This design was run with modified .lib files in place of the original ASAP7 PDK's. Gate delays, capacitances and power were changed (see the excerpt below), so these are not the results of the original ASAP7. The PDK's .lef, .gds and wire RC files are unchanged.

`config.mk`:
```
export PLATFORM = asap7
export DESIGN_NAME = icache_fill_ctrl
export DESIGN_NICKNAME = d
export VERILOG_FILES = /design/src/rtl/icache_fill_ctrl.sv
export SDC_FILE = /design/constraint.sdc
export NUM_CORES = 1
export LEC_CHECK = 0
export ABC_AREA = 1
export BC_NLDM_LIB_FILES = /design/modified/asap7sc7p5t_AO_RVT_FF_nldm_211120.lib /design/modified/asap7sc7p5t_INVBUF_RVT_FF_nldm_220122.lib /design/modified/asap7sc7p5t_OA_RVT_FF_nldm_211120.lib /design/modified/asap7sc7p5t_SIMPLE_RVT_FF_nldm_211120.lib /design/modified/asap7sc7p5t_SEQ_RVT_FF_nldm_220123.lib
export BUFFER_PORTS_ARGS = -buffer_cell BUFx2_ASAP7_75t_R
export CAP_MARGIN = 15
export CORE_ASPECT_RATIO = 0.7
export CORE_MARGIN = 1.2
export CORE_UTILIZATION = 37
export CORNER = BC
export CTS_CLUSTER_SIZE = 24
export DETAILED_ROUTE_END_ITERATION = 10
export GPL_TIMING_DRIVEN = 0
export PLACE_DENSITY = 0.72
export SKIP_LAST_GASP = 1
export SYNTH_ARGS = -nofsm -noshare
export SYNTH_HDL_FRONTEND = slang
export SYNTH_SLANG_ARGS = --single-unit
```
`constraint.sdc`:
```
# times in ps, capacitances in fF
create_clock -name clock -period 350 [get_ports clock]
set_clock_uncertainty 5 [all_clocks]
set_input_delay 70 -clock clock [delete_from_list [all_inputs] [get_ports clock]]
set_output_delay 70 -clock clock [all_outputs]
set_load 5 [all_outputs]
```
`src/rtl/icache_fill_ctrl.sv`:
```
// Instruction-fetch miss controller: cache lookup, single-word refill from the bus, response to core.
// Optional performance counters are compiled in with `define ICACHE_PERF_EN.
module icache_fill_ctrl #(
    parameter int ADDR_W = 32,
    parameter int DATA_W = 32,
    parameter int CNT_W  = 32
) (
    input  logic              clock,
    input  logic              reset,
    input  logic              req_valid,
    output logic              req_ready,
    input  logic [ADDR_W-1:0] req_addr,
    output logic              resp_valid,
    input  logic              resp_ready,
    output logic [DATA_W-1:0] resp_data,
    output logic              resp_err,
    output logic [ADDR_W-1:0] cache_addr,
    input  logic              cache_hit,
    input  logic [DATA_W-1:0] cache_rdata,
    output logic              fill_wen,
    output logic [DATA_W-1:0] fill_data,
    output logic              mem_req_valid,
    input  logic              mem_req_ready,
    output logic [ADDR_W-1:0] mem_addr,
    input  logic              mem_resp_valid,
    input  logic [DATA_W-1:0] mem_resp_data,
    input  logic              mem_resp_err,
`ifdef ICACHE_PERF_EN
    output logic [CNT_W-1:0]  hit_count,
    output logic [CNT_W-1:0]  miss_count,
    output logic [CNT_W-1:0]  err_count,
`endif
    output logic [2:0]        state_dbg
);

    typedef enum logic [2:0] {
        S_IDLE     = 3'd0,
        S_LOOKUP   = 3'd1,
        S_MEM_REQ  = 3'd2,
        S_MEM_WAIT = 3'd3,
        S_FILL     = 3'd4,
        S_RESP     = 3'd5
    } state_t;

    state_t            state;
    logic [ADDR_W-1:0] addr_q;

    assign cache_addr = addr_q;
    assign mem_addr   = {addr_q[ADDR_W-1:2], 2'b00};
    assign state_dbg  = state;

    // Handshakes: a transfer happens on a rising edge where valid && ready; a valid
    // side holds its payload stable until that edge and never drops valid before it.
    always_ff @(posedge clock) begin
        if (reset) begin
            state         <= S_IDLE;
            addr_q        <= '0;
            req_ready     <= 1'b1;
            resp_valid    <= 1'b0;
            resp_data     <= '0;
            resp_err      <= 1'b0;
            fill_wen      <= 1'b0;
            fill_data     <= '0;
            mem_req_valid <= 1'b0;
        end else begin
            fill_wen <= 1'b0;
            case (state)
                S_IDLE: begin
                    if (req_valid && req_ready) begin
                        addr_q    <= req_addr;
                        req_ready <= 1'b0;
                        if (req_addr[1:0] != 2'b00) begin
                            resp_valid <= 1'b1;
                            resp_err   <= 1'b1;
                            resp_data  <= '0;
                            state      <= S_RESP;
                        end else begin
                            state <= S_LOOKUP;
                        end
                    end
                end
                S_LOOKUP: begin
                    if (cache_hit) begin
                        resp_data  <= cache_rdata;
                        resp_err   <= 1'b0;
                        resp_valid <= 1'b1;
                        state      <= S_RESP;
                    end else begin
                        mem_req_valid <= 1'b1;
                        state         <= S_MEM_REQ;
                    end
                end
                S_MEM_REQ: begin
                    if (mem_req_ready) begin
                        mem_req_valid <= 1'b0;
                        state         <= S_MEM_WAIT;
                    end
                end
                S_MEM_WAIT: begin
                    // Bus responses are only looked at here, so a reset abort drops any late one.
                    if (mem_resp_valid) begin
                        if (mem_resp_err) begin
                            resp_err   <= 1'b1;
                            resp_data  <= '0;
                            resp_valid <= 1'b1;
                            state      <= S_RESP;
                        end else begin
                            fill_data <= mem_resp_data;
                            fill_wen  <= 1'b1;
                            state     <= S_FILL;
                        end
                    end
                end
                S_FILL: begin
                    resp_data  <= fill_data;
                    resp_err   <= 1'b0;
                    resp_valid <= 1'b1;
                    state      <= S_RESP;
                end
                S_RESP: begin
                    if (resp_ready) begin
                        resp_valid <= 1'b0;
                        resp_err   <= 1'b0;
                        req_ready  <= 1'b1;
                        state      <= S_IDLE;
                    end
                end
                default: begin
                    resp_valid    <= 1'b0;
                    resp_err      <= 1'b0;
                    mem_req_valid <= 1'b0;
                    req_ready     <= 1'b1;
                    state         <= S_IDLE;
                end
            endcase
        end
    end

`ifdef ICACHE_PERF_EN
    localparam logic [CNT_W-1:0] CNT_ONE = CNT_W'(1);

    logic err_entry;
    assign err_entry = (state == S_IDLE && req_valid && req_ready && req_addr[1:0] != 2'b00) ||
                       (state == S_MEM_WAIT && mem_resp_valid && mem_resp_err);

    // Counters stick at all-ones rather than wrapping.
    always_ff @(posedge clock) begin
        if (reset) begin
            hit_count  <= '0;
            miss_count <= '0;
            err_count  <= '0;
        end else begin
            if (state == S_LOOKUP && cache_hit && hit_count != '1)
                hit_count <= hit_count + CNT_ONE;
            if (state == S_LOOKUP && !cache_hit && miss_count != '1)
                miss_count <= miss_count + CNT_ONE;
            if (err_entry && err_count != '1)
                err_count <= err_count + CNT_ONE;
        end
    end
`endif

endmodule

```
`asap7_excerpts/config.mk`:
```
# Excerpt of asap7/config.mk
# The design's config.mk overrides what is set with ?=.
export DONT_USE_CELLS          = *x1p*_ASAP7* *xp*_ASAP7*
export DONT_USE_CELLS          += SDF* ICG*
export IO_PLACER_H             ?= M4
export IO_PLACER_V             ?= M5
export MIN_ROUTING_LAYER       ?= M2
export MIN_CLK_ROUTING_LAYER   ?= M4
export MAX_ROUTING_LAYER       ?= M7
```
`asap7_excerpts/tech.lef`:
```
# Excerpt of asap7/lef/asap7_tech_1x_201209.lef
LAYER M1
  TYPE ROUTING ;
  DIRECTION VERTICAL ;
  PITCH 0.036 ;
  WIDTH 0.018 ;
END M1
LAYER M2
  TYPE ROUTING ;
  DIRECTION HORIZONTAL ;
  WIDTH 0.018 ;
  PITCH 0.045 0.036 ;
END M2
LAYER M3
  TYPE ROUTING ;
  DIRECTION VERTICAL ;
  PITCH 0.036 ;
  WIDTH 0.018 ;
END M3
LAYER M4
  TYPE ROUTING ;
  DIRECTION HORIZONTAL ;
  PITCH 0.048 ;
  WIDTH 0.024 ;
END M4
LAYER M5
  TYPE ROUTING ;
  DIRECTION VERTICAL ;
  PITCH 0.048 ;
  WIDTH 0.024 ;
END M5
LAYER M6
  TYPE ROUTING ;
  DIRECTION HORIZONTAL ;
  PITCH 0.064 ;
  WIDTH 0.032 ;
END M6
LAYER M7
  TYPE ROUTING ;
  DIRECTION VERTICAL ;
  PITCH 0.064 ;
  WIDTH 0.032 ;
  TYPE ROUTING ;
  DIRECTION VERTICAL ;
END M7
# Excerpt of asap7/lef/asap7sc7p5t_28_R_1x_220121a.lef
SITE asap7sc7p5t
  CLASS CORE ;
  SIZE 0.054 BY 0.270 ;
END asap7sc7p5t
```
`asap7_excerpts/setRC.tcl`:
```
# Excerpt of asap7/setRC.tcl
# kohm/um and fF/um, for estimates until the routed wires are extracted.
set_layer_rc -layer M2 -resistance 4.62311E-02 -capacitance 1.84542E-01
set_layer_rc -layer M3 -resistance 3.63251E-02 -capacitance 1.53955E-01
set_layer_rc -layer M4 -resistance 2.03083E-02 -capacitance 1.89434E-01
set_layer_rc -layer M5 -resistance 1.93005E-02 -capacitance 1.71593E-01
set_layer_rc -layer M6 -resistance 1.18619E-02 -capacitance 1.76146E-01
set_layer_rc -layer M7 -resistance 1.25311E-02 -capacitance 1.47030E-01
set_wire_rc -signal -resistance 3.23151E-02 -capacitance 1.73323E-01
set_wire_rc -clock -resistance 5.13971E-02 -capacitance 1.44549E-01
```
`asap7_excerpts/modified/cells.lib`:
```
/* modified .lib: these are not the original PDK's values */
/* Excerpt of the modified library that the flow read. It holds, for a selection of cell families,
   the type with the most instances after synthesis of the first run. Some cells of the worst setup
   path after synthesis of the first run are included. Some of that path's arcs have their delay
   table, with only the index points near the path's slews and loads. Further tables are examples,
   with their first few index points only. All files have the units and conditions of the first.
   Everything else is left out. */
/* /design/modified/asap7sc7p5t_AO_RVT_FF_nldm_211120.lib (modified) */
library (asap7sc7p5t_AO_RVT_FF_nldm_211120) {
  delay_model : table_lookup;
  capacitive_load_unit (1,ff);
  leakage_power_unit : "1pW";
  time_unit : "1ps";
  voltage_unit : "1V";
  nom_voltage : 0.77;
  lu_table_template (delay_template_7x7_x1) {
    variable_1 : input_net_transition;
    variable_2 : total_output_net_capacitance;
  }
  cell (AOI21x1_ASAP7_75t_R) {
    area : 0.11664;
    leakage_power () {
      value : 50.8993;
    }
    pin (Y) {
      direction : output;
      function : "(!A1 * !B) + (!A2 * !B)";
      timing () {
        related_pin : "A1";
        timing_sense : negative_unate;
        timing_type : combinational;
        cell_rise (delay_template_7x7_x1) {
          index_1 ("5, 10");
          index_2 ("0.36, 0.72");
          values ( \
            "5.37133, 6.30393", \
            "6.21752, 7.25429" \
          );
        }
      }
    }
    pin (A1) {
      direction : input;
      capacitance : 0.867853;
    }
    pin (A2) {
      direction : input;
      capacitance : 0.762839;
    }
    pin (B) {
      direction : input;
      capacitance : 0.869134;
    }
  }
}
/* /design/modified/asap7sc7p5t_INVBUF_RVT_FF_nldm_220122.lib (modified) */
library (asap7sc7p5t_INVBUF_RVT_FF_nldm_211120) {
  lu_table_template (delay_template_7x7_x1) {
    variable_1 : input_net_transition;
    variable_2 : total_output_net_capacitance;
  }
  power_lut_template (power_template_7x7_x1) {
    variable_1 : input_transition_time;
    variable_2 : total_output_net_capacitance;
  }
  cell (BUFx2_ASAP7_75t_R) {
    area : 0.0729;
    leakage_power () {
      value : 53.9267;
    }
    pin (Y) {
      direction : output;
      function : "A";
      timing () {
        related_pin : "A";
        timing_sense : positive_unate;
        timing_type : combinational;
        cell_rise (delay_template_7x7_x1) {
          index_1 ("20, 40");
          index_2 ("5.76, 11.52, 23.04");
          values ( \
            "13.6262, 18.1255, 26.9772", \
            "15.8286, 20.3709, 29.2264" \
          );
        }
      }
    }
    pin (A) {
      direction : input;
      capacitance : 0.496256;
    }
  }
  cell (INVx1_ASAP7_75t_R) {
    area : 0.04374;
    leakage_power () {
      value : 24.136;
    }
    pin (Y) {
      direction : output;
      function : "!A";
      timing () {
        related_pin : "A";
        timing_sense : negative_unate;
        timing_type : combinational;
        cell_rise (delay_template_7x7_x1) {
          index_1 ("5, 10, 20");
          index_2 ("0.72, 1.44, 2.88");
          values ( \
            "5.35398, 7.38976, 11.3761", \
            "6.87759, 9.12331, 13.0917", \
            "9.03379, 12.0168, 16.7173" \
          );
        }
      }
      internal_power () {
        related_pin : "A";
        rise_power (power_template_7x7_x1) {
          index_1 ("5, 10, 20");
          index_2 ("0.72, 1.44, 2.88");
          values ( \
            "0.145186, 0.149528, 0.153091", \
            "0.139789, 0.142403, 0.145047", \
            "0.141674, 0.142695, 0.143547" \
          );
        }
      }
    }
    pin (A) {
      direction : input;
      capacitance : 0.519624;
    }
  }
}
/* /design/modified/asap7sc7p5t_OA_RVT_FF_nldm_211120.lib (modified) */
library (asap7sc7p5t_OA_RVT_FF_nldm_211120) {
  lu_table_template (delay_template_7x7_x1) {
    variable_1 : input_net_transition;
    variable_2 : total_output_net_capacitance;
  }
  power_lut_template (power_template_7x7_x1) {
    variable_1 : input_transition_time;
    variable_2 : total_output_net_capacitance;
  }
  cell (OAI21x1_ASAP7_75t_R) {
    area : 0.11664;
    leakage_power () {
      value : 38.4613;
    }
    pin (Y) {
      direction : output;
      function : "(!A1 * !A2) + (!B)";
      timing () {
        related_pin : "A1";
        timing_sense : negative_unate;
        timing_type : combinational;
        cell_rise (delay_template_7x7_x1) {
          index_1 ("5, 10");
          index_2 ("0.72, 1.44");
          values ( \
            "5.41311, 6.77343", \
            "6.48196, 7.82093" \
          );
        }
      }
      internal_power () {
        related_pin : "B";
        when : "(!A1 * A2)";
        rise_power (power_template_7x7_x1) {
          index_1 ("5, 10, 20");
          index_2 ("0.72, 1.44, 2.88");
          values ( \
            "0.537997, 0.5484, 0.562868", \
            "0.525534, 0.531811, 0.545075", \
            "0.525683, 0.530447, 0.53541" \
          );
        }
      }
    }
    pin (A1) {
      direction : input;
      capacitance : 0.817879;
    }
    pin (A2) {
      direction : input;
      capacitance : 0.712087;
    }
    pin (B) {
      direction : input;
      capacitance : 0.910067;
    }
  }
}
/* /design/modified/asap7sc7p5t_SIMPLE_RVT_FF_nldm_211120.lib (modified) */
library (asap7sc7p5t_SIMPLE_RVT_FF_nldm_250407) {
  lu_table_template (delay_template_7x7) {
    variable_1 : input_net_transition;
    variable_2 : total_output_net_capacitance;
  }
  cell (AND2x2_ASAP7_75t_R) {
    area : 0.08748;
    cell_leakage_power : 45.6947;
    leakage_power () {
      value : 45.6947;
    }
    pin (Y) {
      direction : output;
      function : "(A * B)";
      timing () {
        related_pin : "A";
        timing_sense : positive_unate;
        timing_type : combinational;
        cell_rise (delay_template_7x7) {
          index_1 ("5, 10");
          index_2 ("1.44, 2.88, 5.76");
          values ( \
            "10.4085, 12.1907, 15.2651", \
            "11.1032, 12.8837, 15.9541" \
          );
        }
      }
    }
    pin (A) {
      direction : input;
      capacitance : 0.463732;
    }
    pin (B) {
      direction : input;
      capacitance : 0.473149;
    }
  }
  cell (NAND2x1_ASAP7_75t_R) {
    area : 0.08748;
    cell_leakage_power : 44.5439;
    leakage_power () {
      value : 44.5439;
    }
    pin (Y) {
      direction : output;
      function : "(!A) + (!B)";
    }
    pin (A) {
      direction : input;
      capacitance : 1.04661;
    }
    pin (B) {
      direction : input;
      capacitance : 1.04813;
    }
  }
  cell (NAND2x2_ASAP7_75t_R) {
    area : 0.1458;
    pin (Y) {
      direction : output;
      function : "(!A) + (!B)";
      timing () {
        related_pin : "B";
        timing_sense : negative_unate;
        timing_type : combinational;
        cell_rise (delay_template_7x7) {
          index_1 ("5, 10, 20");
          index_2 ("5.76, 11.52");
          values ( \
            "10.8168, 17.546", \
            "12.2248, 18.9989", \
            "15.1537, 21.9501" \
          );
        }
      }
    }
    pin (A) {
      direction : input;
      capacitance : 2.03612;
    }
    pin (B) {
      direction : input;
      capacitance : 2.15511;
    }
  }
  cell (NOR2x1_ASAP7_75t_R) {
    area : 0.08748;
    pin (Y) {
      direction : output;
      function : "(!A * !B)";
      timing () {
        related_pin : "B";
        timing_sense : negative_unate;
        timing_type : combinational;
        cell_fall (delay_template_7x7) {
          index_1 ("5, 10, 20");
          index_2 ("2.88, 5.76");
          values ( \
            "7.85331, 12.6513", \
            "8.93123, 13.7597", \
            "11.0833, 15.983" \
          );
        }
      }
    }
    pin (A) {
      direction : input;
      capacitance : 0.904235;
    }
    pin (B) {
      direction : input;
      capacitance : 0.916478;
    }
  }
  cell (NOR2x2_ASAP7_75t_R) {
    area : 0.1458;
    pin (Y) {
      direction : output;
      function : "(!A * !B)";
      timing () {
        related_pin : "A";
        timing_sense : negative_unate;
        timing_type : combinational;
        cell_rise (delay_template_7x7) {
          index_1 ("10, 20");
          index_2 ("1.44, 2.88");
          values ( \
            "5.70236, 7.11903", \
            "6.80419, 8.49877" \
          );
        }
      }
    }
    pin (A) {
      direction : input;
      capacitance : 1.7499;
    }
    pin (B) {
      direction : input;
      capacitance : 1.84806;
    }
  }
  cell (NOR3x1_ASAP7_75t_R) {
    area : 0.16038;
    cell_leakage_power : 29.092;
    leakage_power () {
      value : 29.092;
    }
    pin (Y) {
      direction : output;
      function : "(!A * !B * !C)";
      timing () {
        related_pin : "A";
        timing_sense : negative_unate;
        timing_type : combinational;
        cell_rise (delay_template_7x7) {
          index_1 ("10, 20");
          index_2 ("0.72, 1.44");
          values ( \
            "5.59424, 7.04404", \
            "6.78737, 8.69587" \
          );
        }
        cell_fall (delay_template_7x7) {
          index_1 ("10, 20, 40, 80");
          index_2 ("1.44, 2.88");
          values ( \
            "7.08575, 9.63804", \
            "8.87152, 11.7948", \
            "11.2325, 15.0261", \
            "14.4521, 19.3443" \
          );
        }
      }
    }
    pin (A) {
      direction : input;
      capacitance : 1.19124;
    }
    pin (B) {
      direction : input;
      capacitance : 1.15909;
    }
    pin (C) {
      direction : input;
      capacitance : 1.12648;
    }
  }
  cell (OR4x1_ASAP7_75t_R) {
    area : 0.10206;
    cell_leakage_power : 55.9979;
    leakage_power () {
      value : 55.9979;
    }
    pin (Y) {
      direction : output;
      function : "(A) + (B) + (C) + (D)";
      timing () {
        related_pin : "A";
        timing_sense : positive_unate;
        timing_type : combinational;
        cell_rise (delay_template_7x7) {
          index_1 ("5, 10, 20");
          index_2 ("0.72, 1.44, 2.88");
          values ( \
            "6.44422, 7.77478, 10.2701", \
            "7.36499, 8.69715, 11.1998", \
            "8.63424, 9.99296, 12.5169" \
          );
        }
      }
    }
    pin (A) {
      direction : input;
      capacitance : 0.46642;
    }
    pin (B) {
      direction : input;
      capacitance : 0.435688;
    }
    pin (C) {
      direction : input;
      capacitance : 0.434757;
    }
    pin (D) {
      direction : input;
      capacitance : 0.447615;
    }
  }
  cell (TIELOx1_ASAP7_75t_R) {
    area : 0.04374;
    cell_leakage_power : 0.930182;
    leakage_power () {
      value : 0.930182;
    }
    pin (L) {
      direction : output;
      function : "0";
    }
  }
}
/* /design/modified/asap7sc7p5t_SEQ_RVT_FF_nldm_220123.lib (modified) */
library (asap7sc7p5t_SEQ_RVT_FF_nldm_220123) {
  lu_table_template (delay_template_7x7) {
    variable_1 : input_net_transition;
    variable_2 : total_output_net_capacitance;
  }
  power_lut_template (passive_power_template_7x1) {
    variable_1 : input_transition_time;
  }
  cell (DFFHQNx1_ASAP7_75t_R) {
    area : 0.2916;
    leakage_power () {
      value : 63.2932;
    }
    pin (QN) {
      direction : output;
      function : "IQN";
      timing () {
        related_pin : "CLK";
        timing_sense : non_unate;
        timing_type : rising_edge;
        cell_rise (delay_template_7x7) {
          index_1 ("5, 10, 20");
          index_2 ("0.72, 1.44, 2.88");
          values ( \
            "23.966, 26.3312, 30.1984", \
            "25.0827, 27.4197, 31.2913", \
            "26.9031, 29.2697, 33.1362" \
          );
        }
      }
    }
    pin (CLK) {
      direction : input;
      capacitance : 0.386287;
      internal_power () {
        when : "(!D * !QN)";
        fall_power (passive_power_template_7x1) {
          index_1 ("5, 10, 20");
          values ( \
            "0.773734, 0.767489, 0.76193" \
          );
        }
      }
    }
    pin (D) {
      direction : input;
      capacitance : 0.459799;
    }
    ff (IQN,IQNN) {
      clocked_on : "CLK";
      next_state : "!D";
    }
  }
}
```
(results with the modified .lib)
* The excerpt's cells in the synthesized netlist of the first run
Instances and area:
- INVx1 | number 175, area of all instances 7.654 um^2
- DFFHQNx1 | number 104, area of all instances 30.326 um^2
- BUFx2 | number 98, area of all instances 7.144 um^2
- OAI21x1 | number 72, area of all instances 8.398 um^2
- NAND2x1 | number 46, area of all instances 4.024 um^2
- NOR3x1 | number 37, area of all instances 5.934 um^2
- AOI21x1 | number 36, area of all instances 4.199 um^2
- NOR2x1 | number 31, area of all instances 2.712 um^2
- NOR2x2 | number 12, area of all instances 1.750 um^2
- AND2x2 | number 3, area of all instances 0.262 um^2
- NAND2x2 | number 2, area of all instances 0.292 um^2
- OR4x1 | number 2, area of all instances 0.204 um^2
- TIELOx1 | number 1, area of all instances 0.044 um^2
- types not in the excerpt (10) | number 87, area of all instances 10.731 um^2
- total | number 706, area of all instances 83.675 um^2

* Worst setup path after synthesis of the first run, arc by arc
OpenSTA, ideal clock, no wires.
Launch: kind input-to-reg, arrival at the input port 70.0 ps
Arc by arc:
- INVx1 | pins A -> Y, edge in and out fall -> rise, input slew 0.0 ps, fanout 1, load 0.92 fF, cell delay 4.3 ps
- NOR2x1 | pins B -> Y, edge in and out rise -> fall, input slew 6.5 ps, fanout 4, load 2.94 fF, cell delay 8.3 ps
- NOR3x1 | pins A -> Y, edge in and out fall -> rise, input slew 14.3 ps, fanout 1, load 0.87 fF, cell delay 6.5 ps
- NOR2x1 | pins A -> Y, edge in and out rise -> fall, input slew 9.4 ps, fanout 1, load 2.16 fF, cell delay 8.4 ps
- NAND2x2 | pins B -> Y, edge in and out fall -> rise, input slew 10.9 ps, fanout 9, load 8.74 fF, cell delay 16.0 ps
- BUFx2 | pins A -> Y, edge in and out rise -> rise, input slew 27.3 ps, fanout 10, load 11.91 fF, cell delay 19.3 ps
- NOR3x1 | pins A -> Y, edge in and out rise -> fall, input slew 22.2 ps, fanout 1, load 1.75 fF, cell delay 9.8 ps
- NOR2x2 | pins A -> Y, edge in and out fall -> rise, input slew 12.7 ps, fanout 1, load 0.46 fF, cell delay 5.0 ps
End of the path: arrival time 147.4 ps, required time 334.4 ps, setup slack 187.0 ps

(results with the modified .lib)
==> results of run 1 <==
## worst min-delay path by stage
stage                                           from                         end  cells after the start  slack (ps)
after global routing      fill_data[11]$_SDFFE_PP0P_  fill_data[11]$_SDFFE_PP0P_                      1          23
after floorplan           fill_data[14]$_SDFFE_PP0P_  fill_data[14]$_SDFFE_PP0P_                      1          21
after CTS                 fill_data[26]$_SDFFE_PP0P_  fill_data[26]$_SDFFE_PP0P_                      1          22
after detailed placement  fill_data[26]$_SDFFE_PP0P_  fill_data[26]$_SDFFE_PP0P_                      1          22
after global placement    fill_data[26]$_SDFFE_PP0P_  fill_data[26]$_SDFFE_PP0P_                      1          22
final                     fill_data[19]$_SDFFE_PP0P_  fill_data[19]$_SDFFE_PP0P_                      1          22
## final cells by class
class | instances | area [um2] | area share
clock buffer | 10 | 1.15 | 0.0108
tap | 92 | 2.68 | 0.0253
inverter | 178 | 7.90 | 0.0744
tie | 2 | 0.0875 | 0.000823
sequential | 104 | 30.3 | 0.285
multi-input combinational | 314 | 37.1 | 0.349
buffer | 109 | 8.34 | 0.0785
clock inverter | 6 | 1.47 | 0.0139
timing repair buffer | 236 | 17.2 | 0.162
## cell usage in the layout (no fill, tap or decap)
cell            n
BUFx2         334
INVx1         175
DFFHQNx1      104
OAI21x1        72
NAND2x1        46
NOR3x1         37
AOI21x1        36
OAI22x1        33
OA211x2        32
NOR2x1         31
NOR2x2         12
BUFx4           9
BUFx3           6
INVx3           3
AND2x2          3
OA21x2          3
AND3x1          3
BUFx6f          3
BUFx4f          2
NAND2x2         2
OR4x1           2
AO21x1          2
TIELOx1         2
CKINVDCx5p33    2
INVx5           1
CKINVDCx8       1
BUFx12          1
CKINVDCx6p67    1
INVx4           1
## registers in the layout, summed over array words and instances, names as in the netlist
signal	cells
resp_valid	1
mem_req_valid	1
req_ready	1
resp_err	1
cache_addr	32
fill_wen	1
state_dbg	3
fill_data	32
resp_data	32
## Yosys cell counts, drive strengths merged
master,instances
AND2,3
AND3,3
AO21,2
AOI21,36
BUF,109
DFFHQN,104
INV,178
NAND2,48
NOR2,43
NOR3,37
OA21,3
OA211,32
OAI21,72
OAI22,33
OR4,2
TIELO,1
## power groups by stage
stage          sequential, mW  combinational, mW  clock [mW]
3_3_place_gp            0.732               1.50           0
4_1_cts                 0.717               1.51       0.262
6_report                0.716               1.50       0.257
3_5_place_dp            0.733               1.51           0
5_1_grt                 0.720               1.57       0.275
2_1_floorplan           0.730               1.20           0
## metal layers
| metal | part of all wire | vias to the layer above | routed length, um | track usage |
|---|---|---|---|---|
| M4 | 0.13 | 137 | 258 | 0.0445 |
| M7 | 0 | - | 0 | 0 |
| M3 | 0.38 | 393 | 761 | 0.125 |
| M6 | 0 | 0 | 0 | 0 |
| M5 | 0.064 | 0 | 127 | 0.0325 |
| M2 | 0.43 | 3222 | 852 | 0.189 |
| M1 | - | 2614 | - | - |
## metrics by stage
step / utilization / cell area, um2 / hold WS (ps) / instances
finish: 0.477 / 106 / 22.2 / 1051
global route: 0.477 / 106 / 23.4 / 1051
CTS: 0.477 / 106 / 22.3 / 1051
detailed placement: 0.465 / 104 / 22.1 / 1035
global placement: 0.465 / 104 / 22.1 / 1035
floorplan: - / 83.7 / 21.3 / 707
## logic make-up (layout without fill, tap and decap cells)
| group | Yosys count | in the layout | share of synthesized area |
|---|---|---|---|
| other | 1 | 2 | 0.000523 |
| and+or+nand+nor | 136 | 136 | 0.185 |
| AOI/OAI and AO/OA | 178 | 178 | 0.258 |
| buffers and inverters | 287 | 539 | 0.194 |
| DFF | 104 | 104 | 0.362 |
## critical path, delay by kind of cell, from the launching register on
family | cells | cell delay (ps)
buf+inv | 3 | 34
flops | 1 | 25
==> results.cfg, run 1 <==
[run_status]
status = finished, final reports clean

[global_route]
grt_pass1_vias = 5913
grt_use_total = 0.0786
grt_remaining_overflow = 0
grt_max_degree = 20
grt_pass1_wl_um = 3050

[setup_path]
worstPathCellList = BUFx4f, INVx3, BUFx2
worstPathArrival_ps = 90
path_class = reg2out
cp-startpoint = state_dbg[2]$_SDFFE_PP0P_
r2r_end = resp_data[4]$_SDFFE_PP0P_
reg2reg_depth = 9
timing.rr.start = state_dbg[0]$_SDFFE_PP0P_
setup.worst_path.end = state_dbg[2]
crit_path_max_fanout = 8
slowest_delay_ps = 25
start_kind = flop
endpoint_kind = output port
worst_path_max_delay_cell = DFFHQNx1
rrSetupSlack_ps = 202
crit_required_ps = 275

[power_and_ir_drop]
leakagePower_nw = 32.5
powerDensity_mw_per_mm2 = 23300
worst_ir_drop_vdd_mv = 4.45
pwr-share-comb = 0.607
p_total_mw = 2.47
swShare = 0.416
p_clk_frac = 0.104
pwr-share-seq = 0.289
p_switching_mw = 1.03
p_int_mw = 1.44

[sta]
fin_crit_sh = 0.472
final-hold-violation-count = 0
drv_slew = 0
worst_pin_slew_ps = 53.3
worst_slack_ps = 185
setup_viol = 0
fin_crit_ps = 165
clock.fmax_ghz = 6.06
rsz0062_at_grt = false
slew_headroom = 0.833
setup_tns_ps = 0

[logic_synthesis]
synth.top_cell.area_share = 0.362
synth_top_cell_by_area = DFFHQNx1
ys_warn_count = 1
synth_area_um2 = 83.7
synth_cells = 706
ys_seq_area_frac = 0.362
syn_avg_cell_area_um2 = 0.119
ys_top_cells_by_area = DFFHQNx1 (36%), OAI21x1 (10%), INVx1 (9.1%)
ys_ff_latch = 104
synthDistinctLibCells = 23

[placement]
pre_cts_ws_ps = 169
place_congestion = 0.557
io_buffers = 236
dp_hpwl_um = 1650

[cts]
clockBufferDepth = 2
cts_tree = built
h-tree-depth = 3
clkSlewWorstSetupHoldPaths_ps = 14
ctsHoldBuffers = 0
clk_latency_ps = 28
cts_setup_buffers = 0
cts.sinks = 104
cts_resized = 0
cts_buffers = 9
clockRootBuffer = BUFx4

[worst_hold_path]
hold_class = reg2reg

[die]
die_h_um = 15.0
die_w_um = 20.4
dieArea_um2 = 305
core_um2 = 223
row_count = 46
num_io_pins = 240
start_util = 0.376

[finish]
diodes = 0
area_growth_pct = 27.0
fin_nets = 1058
layout-drive-gt1-share = 0.434
nFillCells = 1212

[flow_run]
drv_cap = 0

[route]
drt-initial-drc-count = 86
routed_wl_um = 2000
vias = 6366
first_pass_iters = 3
drc = 0
vias_per_cell = 6.06
ant_nets = 0
wl_per_cell_um = 1.90
No activity file was read; power rests on OpenSTA's default activity.
==> inputs of run 2 (changes only) <==
--- a/config.mk
+++ b/config.mk
@@ -16,7 +16,7 @@
 export CTS_CLUSTER_SIZE = 24
 export DETAILED_ROUTE_END_ITERATION = 10
 export GPL_TIMING_DRIVEN = 0
-export PLACE_DENSITY = 0.72
+export PLACE_DENSITY = 0.75
 export SKIP_LAST_GASP = 1
 export SYNTH_ARGS = -nofsm -noshare
 export SYNTH_HDL_FRONTEND = slang
==> constraint.sdc (replaced) <==
# times in ps, capacitances in fF
create_clock -name clock -period 140 [get_ports clock]
set_clock_uncertainty 5 [all_clocks]
set_input_delay 28 -clock clock [delete_from_list [all_inputs] [get_ports clock]]
set_output_delay 28 -clock clock [all_outputs]
set_load 5 [all_outputs]
(results with the modified .lib)
==> run 2 against run 1 <==
Count of clock-buffer cells in the layout increased by 2. Worst hold slack got worse by 21 ps. Final cell count up 0.67%. Global-route usage increased by 0.18 points. Register-to-register slack got worse by 200 ps. Non-clock buffer count increased by 7. Sequential power increased to 2.5 times the previous value. Final area grew 0.29%. First-iteration DRC count down 42%. Die area unchanged.
==> results.cfg, run 2 (synthesis results as in run 1) <==
[run_status]
status = finished, final reports clean

[route]
vias_per_cell = 6.04
wl_per_cell_um = 1.92
first_pass_iters = 3
highest_layer = M5
vias = 6395
drt-initial-drc-count = 50
m3WireLength_um = 777
drc = 0
routed_wl_um = 2030
ant_nets = 0
routed-wl-m4_um = 265
wl_m2_um = 863

[setup_path]
timing.rr.start = state_dbg[0]$_SDFFE_PP0P_
crit_path_max_fanout = 10
reg2reg_depth = 9
crit_required_ps = 157
start_kind = flop
cp-startpoint = state_dbg[0]$_SDFFE_PP0P_
setup.worst_path.end = resp_data[7]$_SDFFE_PP0P_
r2r_end = resp_data[7]$_SDFFE_PP0P_
endpoint_kind = flop
rrSetupSlack_ps = 5
worstPathArrival_ps = 152
path_class = reg2reg

[power_and_ir_drop]
p_clk_frac = 0.120
pwr-share-comb = 0.601
swShare = 0.400
pwr-share-seq = 0.280
p_int_mw = 3.84
p_switching_mw = 2.56
worst_ir_drop_vdd_mv = 13.4
powerDensity_mw_per_mm2 = 60200
leakagePower_nw = 33.1

[sta]
clock.fmax_ghz = 7.39
fin_crit_sh = 0.967
final-hold-violation-count = 0
setup_viol = 0
setup_tns_ps = 0
fin_crit_ps = 135
worst_pin_slew_ps = 55.2
rsz0062_at_grt = true
slew_headroom = 0.828
drv_slew = 0

[die]
row_count = 46
die_h_um = 15.0
die_w_um = 20.4
core_um2 = 223
dieArea_um2 = 305
start_util = 0.376
num_io_pins = 240

[global_route]
grt_pass1_vias = 6061
grt_max_degree = 18
grt_use_total = 0.0804
grt_pass1_wl_um = 3110
grt_remaining_overflow = 0

[cts]
clkSlewWorstSetupHoldPaths_ps = 13
cts.sinks = 104
h-tree-depth = 3
clockRootBuffer = BUFx4
cts_buffers = 9
cts_tree = built
clockBufferDepth = 2
clk_latency_ps = 28

[finish]
diodes = 0
fin_nets = 1065
layout-drive-gt1-share = 0.440
layout_common_cells = BUFx2 (334), INVx1 (174), DFFHQNx1 (103)
nFillCells = 1157
area_growth_pct = 27.3
instances_no_fill = 1058
final_common_cell = BUFx2

[placement]
io_buffers = 236
dp.cells = 1035
dp_hpwl_um = 1670
place_congestion = 0.563

[worst_hold_path]
hold_class = in2reg
hold_start = mem_resp_data[3]

[flow_run]
drv_cap = 0
-- run 2: cell types whose count changed in the layout (fill, tap and decap cells not counted), sizes merged --
| cell | delta |
|---|---|
| CKINVDC | -4 |
| INV | +2 |
| BUF | +9 |
-- run 2: power groups by stage --
stage / Clock, mW / Sequential, mW / Combinational (mW)
finish: 0.766 / 1.79 / 3.85
global route: 0.813 / 1.80 / 4.01
CTS: 0.782 / 1.79 / 3.84
detailed placement: 0 / 1.83 / 3.78
global placement: 0 / 1.83 / 3.75
floorplan: 0 / 1.82 / 3.00
-- run 2: cell type report --
cell class,count,area [um2],share of cell area
multi-input combinational,314,37.1,0.348
sequential,104,30.3,0.285
timing repair buffer,243,17.9,0.168
buffer,109,8.35,0.0784
inverter,178,7.92,0.0743
tap,92,2.68,0.0252
clock buffer,12,1.82,0.0171
clock inverter,4,0.350,0.00328
tie,2,0.0875,0.000821
-- run 2: timing repair --
item                       CTS  global route
setup endpoints to repair   30            36
hold buffers                 0             1
setup buffers                3             3
gates resized for setup      1             2
pin swaps                    1             1
hold endpoints to repair     0             1
-- run 2: metal layers --
layer  GRT usage  up-vias
M5        0.0315        0
M3         0.131      409
M1             -     2628
M2         0.192     3223
M4        0.0438      135
M6             0        0
M7             0        -
-- run 2: metrics by stage --
step / setup WS [ps] / power [mW] / hold slack (ps) / util / cell area [um2]
detailed placement: -7.34 / 5.61 / 22.3 / 0.465 / 104
global route: 0.0321 / 6.63 / 0.109 / 0.478 / 107
CTS: 0.701 / 6.42 / 0.448 / 0.477 / 106
finish: 4.60 / 6.41 / 1.66 / 0.478 / 107
floorplan: 2.41 / 4.82 / 21.3 / - / 83.7
global placement: -7.81 / 5.58 / 22.0 / 0.465 / 104
-- run 2: worst min path at each step --
stage / endpoint / slack (ps) / cells after the start
4_1_cts: resp_valid$_SDFFE_PP0P_ / 0.4 / 2
6_report: fill_data[3]$_SDFFE_PP0P_ / 2 / 3
5_1_grt: fill_data[19]$_SDFFE_PP0P_ / 0.1 / 3
3_3_place_gp: fill_data[4]$_SDFFE_PP0P_ / 22 / 1
3_5_place_dp: fill_data[1]$_SDFFE_PP0P_ / 22 / 1
2_1_floorplan: fill_data[14]$_SDFFE_PP0P_ / 21 / 1
-- run 2: worst max-delay path, stage by stage (launching register included) --
cell      delay (ps)
DFFHQNx2          37
INVx5              9
NAND2x2           10
NOR2x2             9
OAI21x1            8
NAND2x2           11
BUFx6f             9
BUFx3             13
NOR3x1            10
NOR2x2             5
